## src/rtl/pipe_hazard_ctrl.sv

```systemverilog
// pipe_hazard_ctrl: stall/flush controller with Tuse/Tnew dependency stalls, mult/div busy sequencer and exception priority.
// Optional cycle counter of stalled cycles enabled by PIPE_HAZARD_STALL_CNT_EN.
module pipe_hazard_ctrl #(
  parameter int MULT_CYC = 5,
  parameter int DIV_CYC = 10
) (
  input  logic       clk,
  input  logic       reset,
  input  logic [4:0] D_rs_addr,
  input  logic [4:0] D_rt_addr,
  input  logic [1:0] D_rs_tuse,
  input  logic [1:0] D_rt_tuse,
  input  logic [4:0] E_A3,
  input  logic [4:0] M_A3,
  input  logic [1:0] E_Tnew,
  input  logic [1:0] M_Tnew,
  input  logic       D_md_use,
  input  logic       E_md_start,
  input  logic       E_md_div,
  input  logic       Req,
  output logic       PC_EN,
  output logic       F_D_REG_EN,
  output logic       D_E_REG_CLR,
  output logic       Flush,
  output logic       md_busy,
  output logic [3:0] md_cnt
`ifdef PIPE_HAZARD_STALL_CNT_EN
  ,
  output logic [31:0] stall_cnt
`endif
);
  typedef enum logic {IDLE, BUSY} state_t;
  state_t state, state_nxt;
  logic [3:0] cnt_nxt;
  logic rs_stall, rt_stall, md_stall, stall, start;
  assign rs_stall = (D_rs_addr != 5'd0) &&
                    ((E_A3 == D_rs_addr && D_rs_tuse < E_Tnew) || (M_A3 == D_rs_addr && D_rs_tuse < M_Tnew));
  assign rt_stall = (D_rt_addr != 5'd0) &&
                    ((E_A3 == D_rt_addr && D_rt_tuse < E_Tnew) || (M_A3 == D_rt_addr && D_rt_tuse < M_Tnew));
  assign md_busy = E_md_start || state == BUSY;
  assign md_stall = D_md_use && md_busy;
  assign stall = rs_stall || rt_stall || md_stall;
  // a start alongside Req belongs to a younger, squashed instruction
  assign start = E_md_start && !Req;
  assign Flush = Req;
  assign PC_EN = Req || !stall;
  assign F_D_REG_EN = Req || !stall;
  assign D_E_REG_CLR = !Req && stall;
  always_comb begin
    state_nxt = state;
    cnt_nxt = md_cnt;
    if (start) begin
      state_nxt = BUSY;
      cnt_nxt = E_md_div ? 4'(DIV_CYC) : 4'(MULT_CYC);
    end else if (state == BUSY) begin
      cnt_nxt = md_cnt - 4'd1;
      state_nxt = md_cnt == 4'd1 ? IDLE : BUSY;
    end
  end
  always_ff @(posedge clk or negedge reset) begin
    if (!reset) begin
      state <= IDLE;
      md_cnt <= 4'd0;
    end else begin
      state <= state_nxt;
      md_cnt <= cnt_nxt;
    end
  end
`ifdef PIPE_HAZARD_STALL_CNT_EN
  always_ff @(posedge clk or negedge reset) begin
    if (!reset) stall_cnt <= 32'd0;
    else if (D_E_REG_CLR && stall_cnt != 32'hFFFF_FFFF) stall_cnt <= stall_cnt + 32'd1;
  end
`endif
endmodule

```

## config.mk

```make
export PLATFORM = ihp-sg13g2
export DESIGN_NAME = pipe_hazard_ctrl
export DESIGN_NICKNAME = d
export VERILOG_FILES = /design/src/rtl/pipe_hazard_ctrl.sv
export SDC_FILE = /design/constraint.sdc
export NUM_CORES = 1
export LEC_CHECK = 0
export BUFFER_PORTS_ARGS = -buffer_cell sg13g2_buf_2
export CELL_PAD_IN_SITES_DETAIL_PLACEMENT = 1
export CELL_PAD_IN_SITES_GLOBAL_PLACEMENT = 2
export CORE_MARGIN = 20
export CORE_UTILIZATION = 24
export DETAILED_ROUTE_END_ITERATION = 7
export PLACE_DENSITY = 0.83
export SYNTH_ARGS = -nofsm -noshare
export SYNTH_HDL_FRONTEND = slang
export SYNTH_SLANG_ARGS = --single-unit
```

## constraint.sdc

```tcl
create_clock -name clk -period 1.2 [get_ports clk]
set_clock_uncertainty 0.1 [all_clocks]
set_input_delay 0 -clock clk [delete_from_list [all_inputs] [get_ports clk]]
set_output_delay 0 -clock clk [all_outputs]
set_load 0.01 [all_outputs]
```

==> metrics.md, run 1 <==
| Metric | Value |
|---|---|
| Status | `completed` |
| Fmax | `0.919 GHz` |
| Die Area | `11,300 µm²` |
| Die W | `106 µm` |
| Max-fanout violation count | `0` |
| DP Worst Slack | `0.138 ns` |
| Site Rows | `16` |
| DR pass1 iterations | `4` |
| Total grt overflow | `0` |
| Port bufs | `42` |
| Most frequent cells after synthesis | `xor2_1 (14), nor2b_1 (9), xnor2_1 (8), nor4_1 (7), inv_1 (6)` |
| Pleak | `149 nW` |
| Share of the synthesized area in the top cell type | `23.4%` |
| Post-route DRC | `0` |
| Hold endpoint | `state` |
| Worst-path maximum fanout | `3` |
| Cell variety after synth | `20` |
| CTS buffer count | `3` |
| Pwr per Cell Area | `563 nW/µm²` |
| Most frequent CP cell | `buf_2` |
| Tap Count | `0` |
| Worst hold path depth | `3` |
| DR WL/cell | `27.7 µm` |
| Post-synthesis net count | `114` |
| Top delay family on crit path | `simple AND/OR/NAND/NOR gates` |
| Worst path cell trace | `buf_2, xor2_1, nor4_1, nand4_1, a221oi_1, or3_1, buf_2` |
| Peak supply drop | `5.58 mV` |
| Area Growth Syn to Fin | `41.9%` |
| Gpl congestion | `0.525` |
| Syn Area/Cell | `13.1 µm²` |
| Yosys warns | `1` |
| Share of layout cells above drive strength 1 | `35.4%` |
| Metal4 WL | `14 µm` |
| Final core utilization | `37.4%` |
| Nature of the critical path endpoint | `output port` |
| Final-stage net count | `162` |
| Worst r2r dst | `md_cnt[3]` |
| Largest net degree at the start of global routing | `7` |
| Final Max Tran Viols | `0` |
| Period minus WS final | `1.09 ns` |
| DR WL Metal3 | `1.47 mm` |
| First-pass GRT wire length | `4.98 mm` |
| Vias in the first global route | `726` |
| Buf+Inv Stages, Crit Path | `2` |
| Final Hold Fails | `0` |
| Detailed Place HPWL | `3.23 mm` |
| Setup Total Neg Slack | `0 ns` |
| Register-to-register path setup slack | `0.19 ns` |
| Wl on Metal2 | `2.04 mm` |
| Synth top area cells | `dfrbpq_1 (23%), xor2_1 (19%), xnor2_1 (11%)` |
| Total GRT Usage | `4.27%` |
| Final wirelength | `3.52 mm` |
| ANT cells | `0` |
| DIE HEIGHT | `106 µm` |
| CTS clock-pin slew for the worst setup and hold paths | `0.04 ns` |
| Initial core utilization | `26.4%` |
| Crit path depth | `7` |
| Slew headroom | `90.4%` |
| Post-synth top area cell | `dfrbpq_1` |
| H-tree levels | `1` |
| RSZ-0062 raised after global routing | `false` |
| Final WS setup | `0.112 ns` |
| Mapped Area | `1050 µm²` |
| FF-to-FF Start | `state` |
| Setup CP Type | `in -> out` |
| TritonCTS clock tree | `built` |
| Final setup fails | `0` |
| Primary FF master, synth | `dfrbpq_1` |
| Initial antenna violation count | `0` |
| Post-Synthesis Cells | `80` |
| Vias per std cell | `5.50` |
| Seq cells post-synth | `5` |
| Hold Path Class | `in -> reg` |
| Arrival time at the worst endpoint | `0.99 ns` |
| Register area share after synthesis | `23.4%` |
| Core box area | `3980 µm²` |
| Startpoint Class | `primary input` |
| Vias | `699` |
| Top-count cell post-synth | `xor2_1` |
| Crit path from | `D_rt_addr[1]` |
| Number of clock sinks | `5` |
| CTS Buffer Depth | `2` |
| Worst reg-to-reg path cell count | `5` |
| Filler cells | `315` |
| Worst Hold Launch | `E_md_start` |
| Final worst-path cycle share | `90.6%` |
| Worst path required time | `1.10 ns` |
| Critical path's slowest cell | `a221oi_1` |
| CTS root buf | `buf_2` |
| Worst slew pin tran | `0.241 ns` |
| Routed Antenna Nets | `0` |
| Worst-Skew Late Latency | `0.15 ns` |
| Initial DRC Count | `36` |
| Max Cap Violations | `0` |
| CP peak stage delay | `0.21 ns` |
| I/O pin count | `43` |
| CTS resizes | `0` |
[through the flow]
stage               std cells  hold slack (ns)  power, mW  area, µm²
floorplan                  80          -0.0331      0.572       1050
global placement          121           0.0604      0.736       1420
detailed placement        121           0.0716      0.743       1420
CTS                       127          0.00895      0.844       1490
global route              127           0.0214      0.893       1490
finish                    127          0.00836      0.838       1490
[registers in the layout (all words and copies together), names as in the netlist]
register / flops
md_cnt: 4
state: 1
[kinds of logic (layout without fill, tap and decap cells)]
| group | after synthesis | count (layout) | share of synthesized area (%) |
|---|---|---|---|
| flops | 5 | 5 | 23.4 |
| compound gates | 12 | 12 | 11.6 |
| xor+xnor | 22 | 22 | 30.5 |
| buf+inv | 8 | 55 | 4.50 |
| simple gates | 33 | 33 | 30.1 |
[placed cells by master, fill, tap and decap left out]
| cell type | synthesis | layout |
|---|---|---|
| a21oi_1 | 4 | 4 |
| a221oi_1 | 2 | 2 |
| a22oi_1 | 1 | 1 |
| and2_1 | 1 | 1 |
| buf_1 | 2 | 1 |
| buf_2 | 0 | 45 |
| dfrbpq_1 | 5 | 5 |
| dlygate4sd3_1 | 0 | 2 |
| inv_1 | 6 | 7 |
| nand2_1 | 1 | 1 |
| nand2b_1 | 5 | 5 |
| nand3_1 | 1 | 1 |
| nand4_1 | 3 | 3 |
| nor2_1 | 2 | 2 |
| nor2b_1 | 9 | 9 |
| nor3_1 | 2 | 2 |
| nor4_1 | 7 | 7 |
| o21ai_1 | 5 | 5 |
| or2_1 | 1 | 1 |
| or3_1 | 1 | 1 |
| xnor2_1 | 8 | 8 |
| xor2_1 | 14 | 14 |
[tightest hold or removal path, stage by stage]
cell	delay [ns]
buf_2	0.07
nand2b_1	0.09
o21ai_1	0.06
[final cells by class]
class | instances | area [µm²] | area share, %
Multi-Input combinational cell | 67 | 757 | 50.9
Timing Repair Buffer | 45 | 421 | 28.3
Sequential cell | 5 | 245 | 16.5
Inverter | 6 | 32.7 | 2.20
Clock buffer | 3 | 27.2 | 1.83
Clock inverter | 1 | 5.44 | 0.366
[power breakdown]
part	internal, mW	switching [mW]
logic	0.197	0.162
registers	0.335	0.0481
clock network	0.0515	0.0452
[timing repair]
item	in CTS	in global routing
hold buffers	2	0
setup buffers	0	0
endpoints found under the setup margin	0	0
hold endpoints to repair	9	0
[worst max path at each step]
stage,end
finish,D_E_REG_CLR
global route,D_E_REG_CLR
CTS,D_E_REG_CLR
detailed placement,D_E_REG_CLR
global placement,D_E_REG_CLR
floorplan,md_cnt[3]
[metal layers]
metal   up-vias  share of wire [%]  global-route usage [%]
Metal1      374                  -                       -
Metal2      317                 58                    11.7
Metal3        8                 42                    6.16
Metal4        0               0.40                       0
Metal5        -                  0                       0
(Power assumes the default switching activity.)
==> inputs of run 2 (changes only) <==
Settings changed: PLACE_DENSITY 0.83 to default, PLACE_DENSITY_LB_ADDON from default to 0.1.
==> run 2 against run 1 <==
Sequential cell count did not move. Sequential share of layout area unchanged. Global-route usage about the same. Combinational power is essentially flat. Total power fell by 0.23%. Die area is the same. Cell area is the same. Via count decreased by 2.3%. Critical path type unchanged. Critical endpoint unchanged. Largest power group unchanged.
==> metrics.md, run 2 (synthesis gave the netlist of run 1 again) <==
| Metric | Value |
|---|---|
| Number of clock sinks | `5` |
| Worst slew pin tran | `0.199 ns` |
| Clk pwr share | `11.4%` |
| CTS clock-pin slew for the worst setup and hold paths | `0.04 ns` |
| Detailed Place HPWL | `3.01 mm` |
| H-tree levels | `1` |
| Final WS setup | `0.139 ns` |
| Worst path cell trace | `buf_2, xor2_1, nor4_1, nand4_1, a221oi_1, or3_1, buf_2` |
| Gpl congestion | `0.516` |
| Setup CP Type | `in -> out` |
| Pleak | `150 nW` |
| Die Area | `11,300 µm²` |
| Seq pwr share | `45.5%` |
| Most common cell after layout, fill and taps aside | `buf_2` |
| Startpoint Class | `primary input` |
| Max reg flops | `4` |
| Max-fanout violation count | `0` |
| Site Rows | `16` |
| Arrival time at the worst endpoint | `0.96 ns` |
| Area Growth Syn to Fin | `41.9%` |
| I/O pin count | `43` |
| DR WL/cell | `26.9 µm` |
| Total grt overflow | `0` |
| Most frequent cells in the layout | `buf_2 (45), xor2_1 (14), nor2b_1 (9), xnor2_1 (8)` |
| DIE HEIGHT | `106 µm` |
| Filler cells | `315` |
| RSZ-0062 raised after global routing | `false` |
| Setup Total Neg Slack | `0 ns` |
| Final Max Tran Viols | `0` |
| # placed instances | `121` |
| First-pass GRT wire length | `5.05 mm` |
| Top delay family on crit path | `simple AND/OR/NAND/NOR gates` |
| Fmax | `0.943 GHz` |
| DP Area | `1420 µm²` |
| Port bufs | `42` |
| DR pass1 iterations | `2` |
| Routed Antenna Nets | `0` |
| Worst hold slack | `0.00332 ns` |
| TritonCTS clock tree | `built` |
| Final-stage net count | `162` |
| CTS Buffer Depth | `2` |
| CTS buffer count | `3` |
| Worst-Skew Late Latency | `0.14 ns` |
| Share of layout cells above drive strength 1 | `35.4%` |
| Most flop-heavy register | `md_cnt` |
| Initial antenna violation count | `0` |
| Worst path required time | `1.10 ns` |
| Most frequent CP cell | `buf_2` |
| Tot Pwr | `0.836 mW` |
| Setup bufs post-CTS | `0` |
| Worst-path maximum fanout | `3` |
| Initial core utilization | `26.4%` |
| Max Cap Violations | `0` |
| Hold Path Class | `in -> reg` |
| Reported net switching power | `0.253 mW` |
| Nature of the critical path endpoint | `output port` |
| Logic gate share of total power | `43.1%` |
| Internal | `0.583 mW` |
| Post-route DRC | `0` |
| Final core utilization | `37.4%` |
| Slew headroom | `92.1%` |
| Final Hold Fails | `0` |
| ANT cells | `0` |
| Initial DRC Count | `12` |
| Critical path's slowest cell | `a221oi_1` |
| Die W | `106 µm` |
| Vias per std cell | `5.38` |
| Pwr per Cell Area | `562 nW/µm²` |
| Buf+Inv Stages, Crit Path | `2` |
| Core box area | `3980 µm²` |
| Largest net degree at the start of global routing | `7` |
| DP Worst Slack | `0.141 ns` |
| CP peak stage delay | `0.22 ns` |
| Post-route non-filler standard cell count | `127` |
| Peak supply drop | `2.58 mV` |
| Post-layout instance area | `1490 µm²` |
| Tap Count | `0` |
| Sw frac | `30.3%` |
| Final wirelength | `3.42 mm` |
| Total GRT Usage | `4.30%` |
| Period minus WS final | `1.06 ns` |
| Biggest regs | `md_cnt (4), state (1)` |
| Vias | `683` |
| Vias in the first global route | `762` |
| Final setup fails | `0` |
| Status | `completed` |
| Final worst-path cycle share | `88.4%` |
| CTS root buf | `buf_2` |
-- run 2: cell counts in the layout (fill, tap and decap cells not counted) --
No cell type changed its count.
-- run 2: path summary, 6_finish.rpt --
check / from / to / slack, ns / cells after the start
min in group asynchronous: reset / md_cnt[1] / 0.34 / 2
worst max register to register: state / md_cnt[3] / 0.20 / 5
worst max-delay path: D_rt_addr[3] / D_E_REG_CLR / 0.14 / 7
max in group asynchronous: reset / md_cnt[0] / 0.64 / 2
worst min-delay path: E_md_start / state / 0.003 / 3
worst min register to register: state / state / 0.24 / 2
-- run 2: timing repair --
action                    CTS  global route
resized for setup           0             0
hold endpoints to repair    9             0
hold buffers                2             0
-- run 2: power groups by stage --
stage          logic, mW  registers, mW  clock network (mW)
2_1_floorplan      0.185          0.387                   0
3_3_place_gp       0.363          0.381                   0
3_5_place_dp       0.359          0.384                   0
4_1_cts            0.367          0.383              0.0961
5_1_grt            0.399          0.389               0.102
6_report           0.361          0.380              0.0950
-- run 2: layout make-up --
| class | instances | area, µm² | share of cell area [%] |
|---|---|---|---|
| multi-input combinational | 67 | 757 | 50.9 |
| inverter | 6 | 32.7 | 2.20 |
| timing repair buffer | 45 | 421 | 28.3 |
| clock buffer | 3 | 27.2 | 1.83 |
| clock inverter | 1 | 5.44 | 0.366 |
| sequential | 5 | 245 | 16.5 |
-- run 2: layer usage --
metal / GRT usage (%) / routed length [µm]
Metal2: 10.0 / 1680
Metal3: 7.47 / 1730
Metal4: 0 / 8
Metal5: 0 / 0
-- run 2: worst min-delay path, stage by stage --
cell and delay, ns:
buf_2 0.07, nand2b_1 0.09, o21ai_1 0.06
==> inputs of run 3 (changes only) <==
Settings changed: ABC_AREA from default to 1, CORE_UTILIZATION 24 to 25.
==> run 3 against run 2 <==
Worst hold slack better by 0.032 ns. Global-route usage is 0.12 points lower. Synthesized cell count is 56% higher. Fmax is 18% higher. Largest cell class unchanged. Sequential cell count stayed put. Cell area is 19% higher. First-iteration DRC count is 67% higher.
==> metrics.md, run 3 <==
| Metric | Value |
|---|---|
| Primary FF master, synth | `dfrbpq_1` |
| Routed Antenna Nets | `0` |
| Yosys warns | `1` |
| Register-to-register path setup slack | `0.30 ns` |
| Slew headroom | `91.1%` |
| I/O pin count | `43` |
| Most flop-heavy register | `md_cnt` |
| CTS Buffer Depth | `2` |
| Period minus WS final | `0.895 ns` |
| Largest net degree at the start of global routing | `9` |
| Final wirelength | `3.79 mm` |
| Top-count cell post-synth | `nand2_1` |
| Register area share after synthesis | `18.6%` |
| Die W | `113 µm` |
| CTS root buf | `buf_4` |
| First-pass GRT wire length | `5.78 mm` |
| Worst-path maximum fanout | `4` |
| Detailed Place HPWL | `3.42 mm` |
| Pleak | `188 nW` |
| Most common cell after layout, fill and taps aside | `buf_2` |
| Worst path required time | `1.13 ns` |
| Total grt overflow | `0` |
| Worst slew pin tran | `0.223 ns` |
| Gpl congestion | `0.492` |
| Max Cap Violations | `0` |
| Mapped Area | `1320 µm²` |
| Pwr per Cell Area | `498 nW/µm²` |
| Arrival time at the worst endpoint | `0.82 ns` |
| Tap Count | `0` |
| Vias | `829` |
| Synth top area cells | `dfrbpq_1 (19%), nand2_1 (16%), xnor2_1 (15%)` |
| Share of the synthesized area in the top cell type | `18.6%` |
| Setup Total Neg Slack | `0 ns` |
| Status | `completed` |
| Mux share of post-synthesis cell area | `0%` |
| Post-synth top area cell | `dfrbpq_1` |
| Final Hold Fails | `0` |
| CTS buffer count | `3` |
| Final worst-path cycle share | `74.6%` |
| Post-synthesis net count | `159` |
| ANT cells | `0` |
| Initial DRC Count | `20` |
| Metal4 WL | `15 µm` |
| Fmax | `1.12 GHz` |
| Die Area | `12,700 µm²` |
| Area Growth Syn to Fin | `34.0%` |
| Setup bufs post-CTS | `0` |
| DIE HEIGHT | `113 µm` |
| Startpoint Class | `flop` |
| Biggest regs | `md_cnt (4), state (1)` |
| Largest family of logic cells by synthesized area | `simple AND/OR/NAND/NOR gates` |
| Worst-Skew Late Latency | `0.16 ns` |
| Seq cells post-synth | `5` |
| Port bufs | `42` |
| # placed instances | `165` |
| RSZ-0062 raised after global routing | `false` |
| Max reg flops | `4` |
| Site Rows | `18` |
| Simple-gate share of the synthesized area | `47.5%` |
| Total GRT Usage | `4.18%` |
| Cell variety after synth | `20` |
| DR WL/cell | `22.1 µm` |
| Core box area | `4900 µm²` |
| CTS clock-pin slew for the worst setup and hold paths | `0.03 ns` |
| Worst Hold Launch | `Req` |
| TritonCTS clock tree | `built` |
| Most frequent cells after synthesis | `nand2_1 (29), nor2_1 (15), inv_1 (14), xnor2_1 (14), nand2_2 (7)` |
| Most frequent cells in the layout | `buf_2 (42), nand2_1 (29), inv_1 (15), nor2_1 (15), xnor2_1 (14)` |
| Area of the multi-input gates | `940 µm²` |
| Final-stage net count | `206` |
| Reg area | `245 µm²` |
| Peak supply drop | `5.34 mV` |
| Filler cells | `396` |
| DR WL Metal3 | `1.75 mm` |
| Vias in the first global route | `970` |
| H-tree levels | `1` |
| Final Max Tran Viols | `0` |
| Crit path from | `md_cnt[1]` |
| Share of layout cells above drive strength 1 | `37.4%` |
| Setup CP Type | `reg -> reg` |
| Wl on Metal2 | `2.03 mm` |
| Fraction of the mapped netlist area in compound gates | `7.28%` |
| Post-Synthesis Cells | `125` |
| Max-fanout violation count | `0` |
| Syn Area/Cell | `10.6 µm²` |
| Nature of the critical path endpoint | `flop` |
| Vias per std cell | `4.85` |
| Initial core utilization | `26.9%` |
| Hold Path Class | `in -> reg` |
| Initial antenna violation count | `0` |
| FF-to-FF Start | `md_cnt[1]` |
| Xor and xnor fraction of the mapped netlist area | `16.5%` |
| Worst hold slack | `0.0349 ns` |
| Final setup fails | `0` |
| Number of clock sinks | `5` |
| Post-route DRC | `0` |
| Post-route non-filler standard cell count | `171` |
| DR pass1 iterations | `4` |
run 3: cell types whose count changed in the layout (fill, tap and decap cells not counted), sizes merged, moves of 2 or more:
cell | previous run | this run
xnor2 | 8 | 14
nor2 | 2 | 20
nand4 | 3 | 0
o21ai | 5 | 3
nor4 | 7 | 3
nor2b | 9 | 6
nand2b | 5 | 3
nand2 | 1 | 36
xor2 | 14 | 1
a221oi | 2 | 0
a22oi | 1 | 3
inv | 7 | 20
nand3 | 1 | 5
run 3: report_power, final:
group / switching, mW / total [mW] / internal [mW]
clock network: 0.0501 / 0.144 / 0.0936
logic: 0.182 / 0.360 / 0.178
registers: 0.0468 / 0.376 / 0.329
run 3: timing repair:
action,4_1_cts,5_1_grt
resized for setup,0,0
hold buffers,2,0
endpoints found under the hold margin,8,0
run 3: kinds of logic after synthesis:
group                  count (synthesis)
AO/OA/AOI/OAI                         10
buffers and inverters                 21
AND/OR/NAND/NOR                       74
flip-flops                             5
XOR/XNOR                              15
run 3: path summary, 6_finish.rpt:
check,endpoint,cells after the start
max in group asynchronous,state,2
worst max register to register,md_cnt[2],6
worst min-delay path,md_cnt[1],3
min in group asynchronous,md_cnt[1],2
worst max-delay path,md_cnt[2],6
worst min register to register,state,1
run 3: final cells by class:
class	instances	share of cell area, %
Multi-Input combinational cell	99	53.2
Timing Repair Buffer	44	23.4
Sequential cell	5	13.9
Inverter	19	6.78
Clock buffer	3	2.46
Clock inverter	1	0.308
run 3: worst max-delay path: stages (launching register included):
cell and delay [ns]:
dfrbpq_1 0.21, nor2_1 0.07, inv_1 0.05, nor2_1 0.08
nor4_1 0.05, nand2b_1 0.10, a22oi_1 0.09
run 3: metrics by stage:
step / setup WS [ns] / util (%) / instance area, µm² / power (mW)
2_1_floorplan: 0.399 / - / 1320 / 0.575
3_5_place_dp: 0.360 / 34.4 / 1690 / 0.739
6_report: 0.305 / 36.1 / 1770 / 0.879
3_3_place_gp: 0.369 / 34.4 / 1690 / 0.731
4_1_cts: 0.307 / 36.1 / 1770 / 0.889
5_1_grt: 0.248 / 36.1 / 1770 / 0.948
run 3: per-layer routing:
metal / vias to the layer above / GRT usage, % / share of wire, %
Metal1: 475 / - / -
Metal2: 348 / 10.5 / 53
Metal4: 0 / 0 / 0.40
Metal3: 6 / 6.69 / 46
Metal5: - / 0 / 0
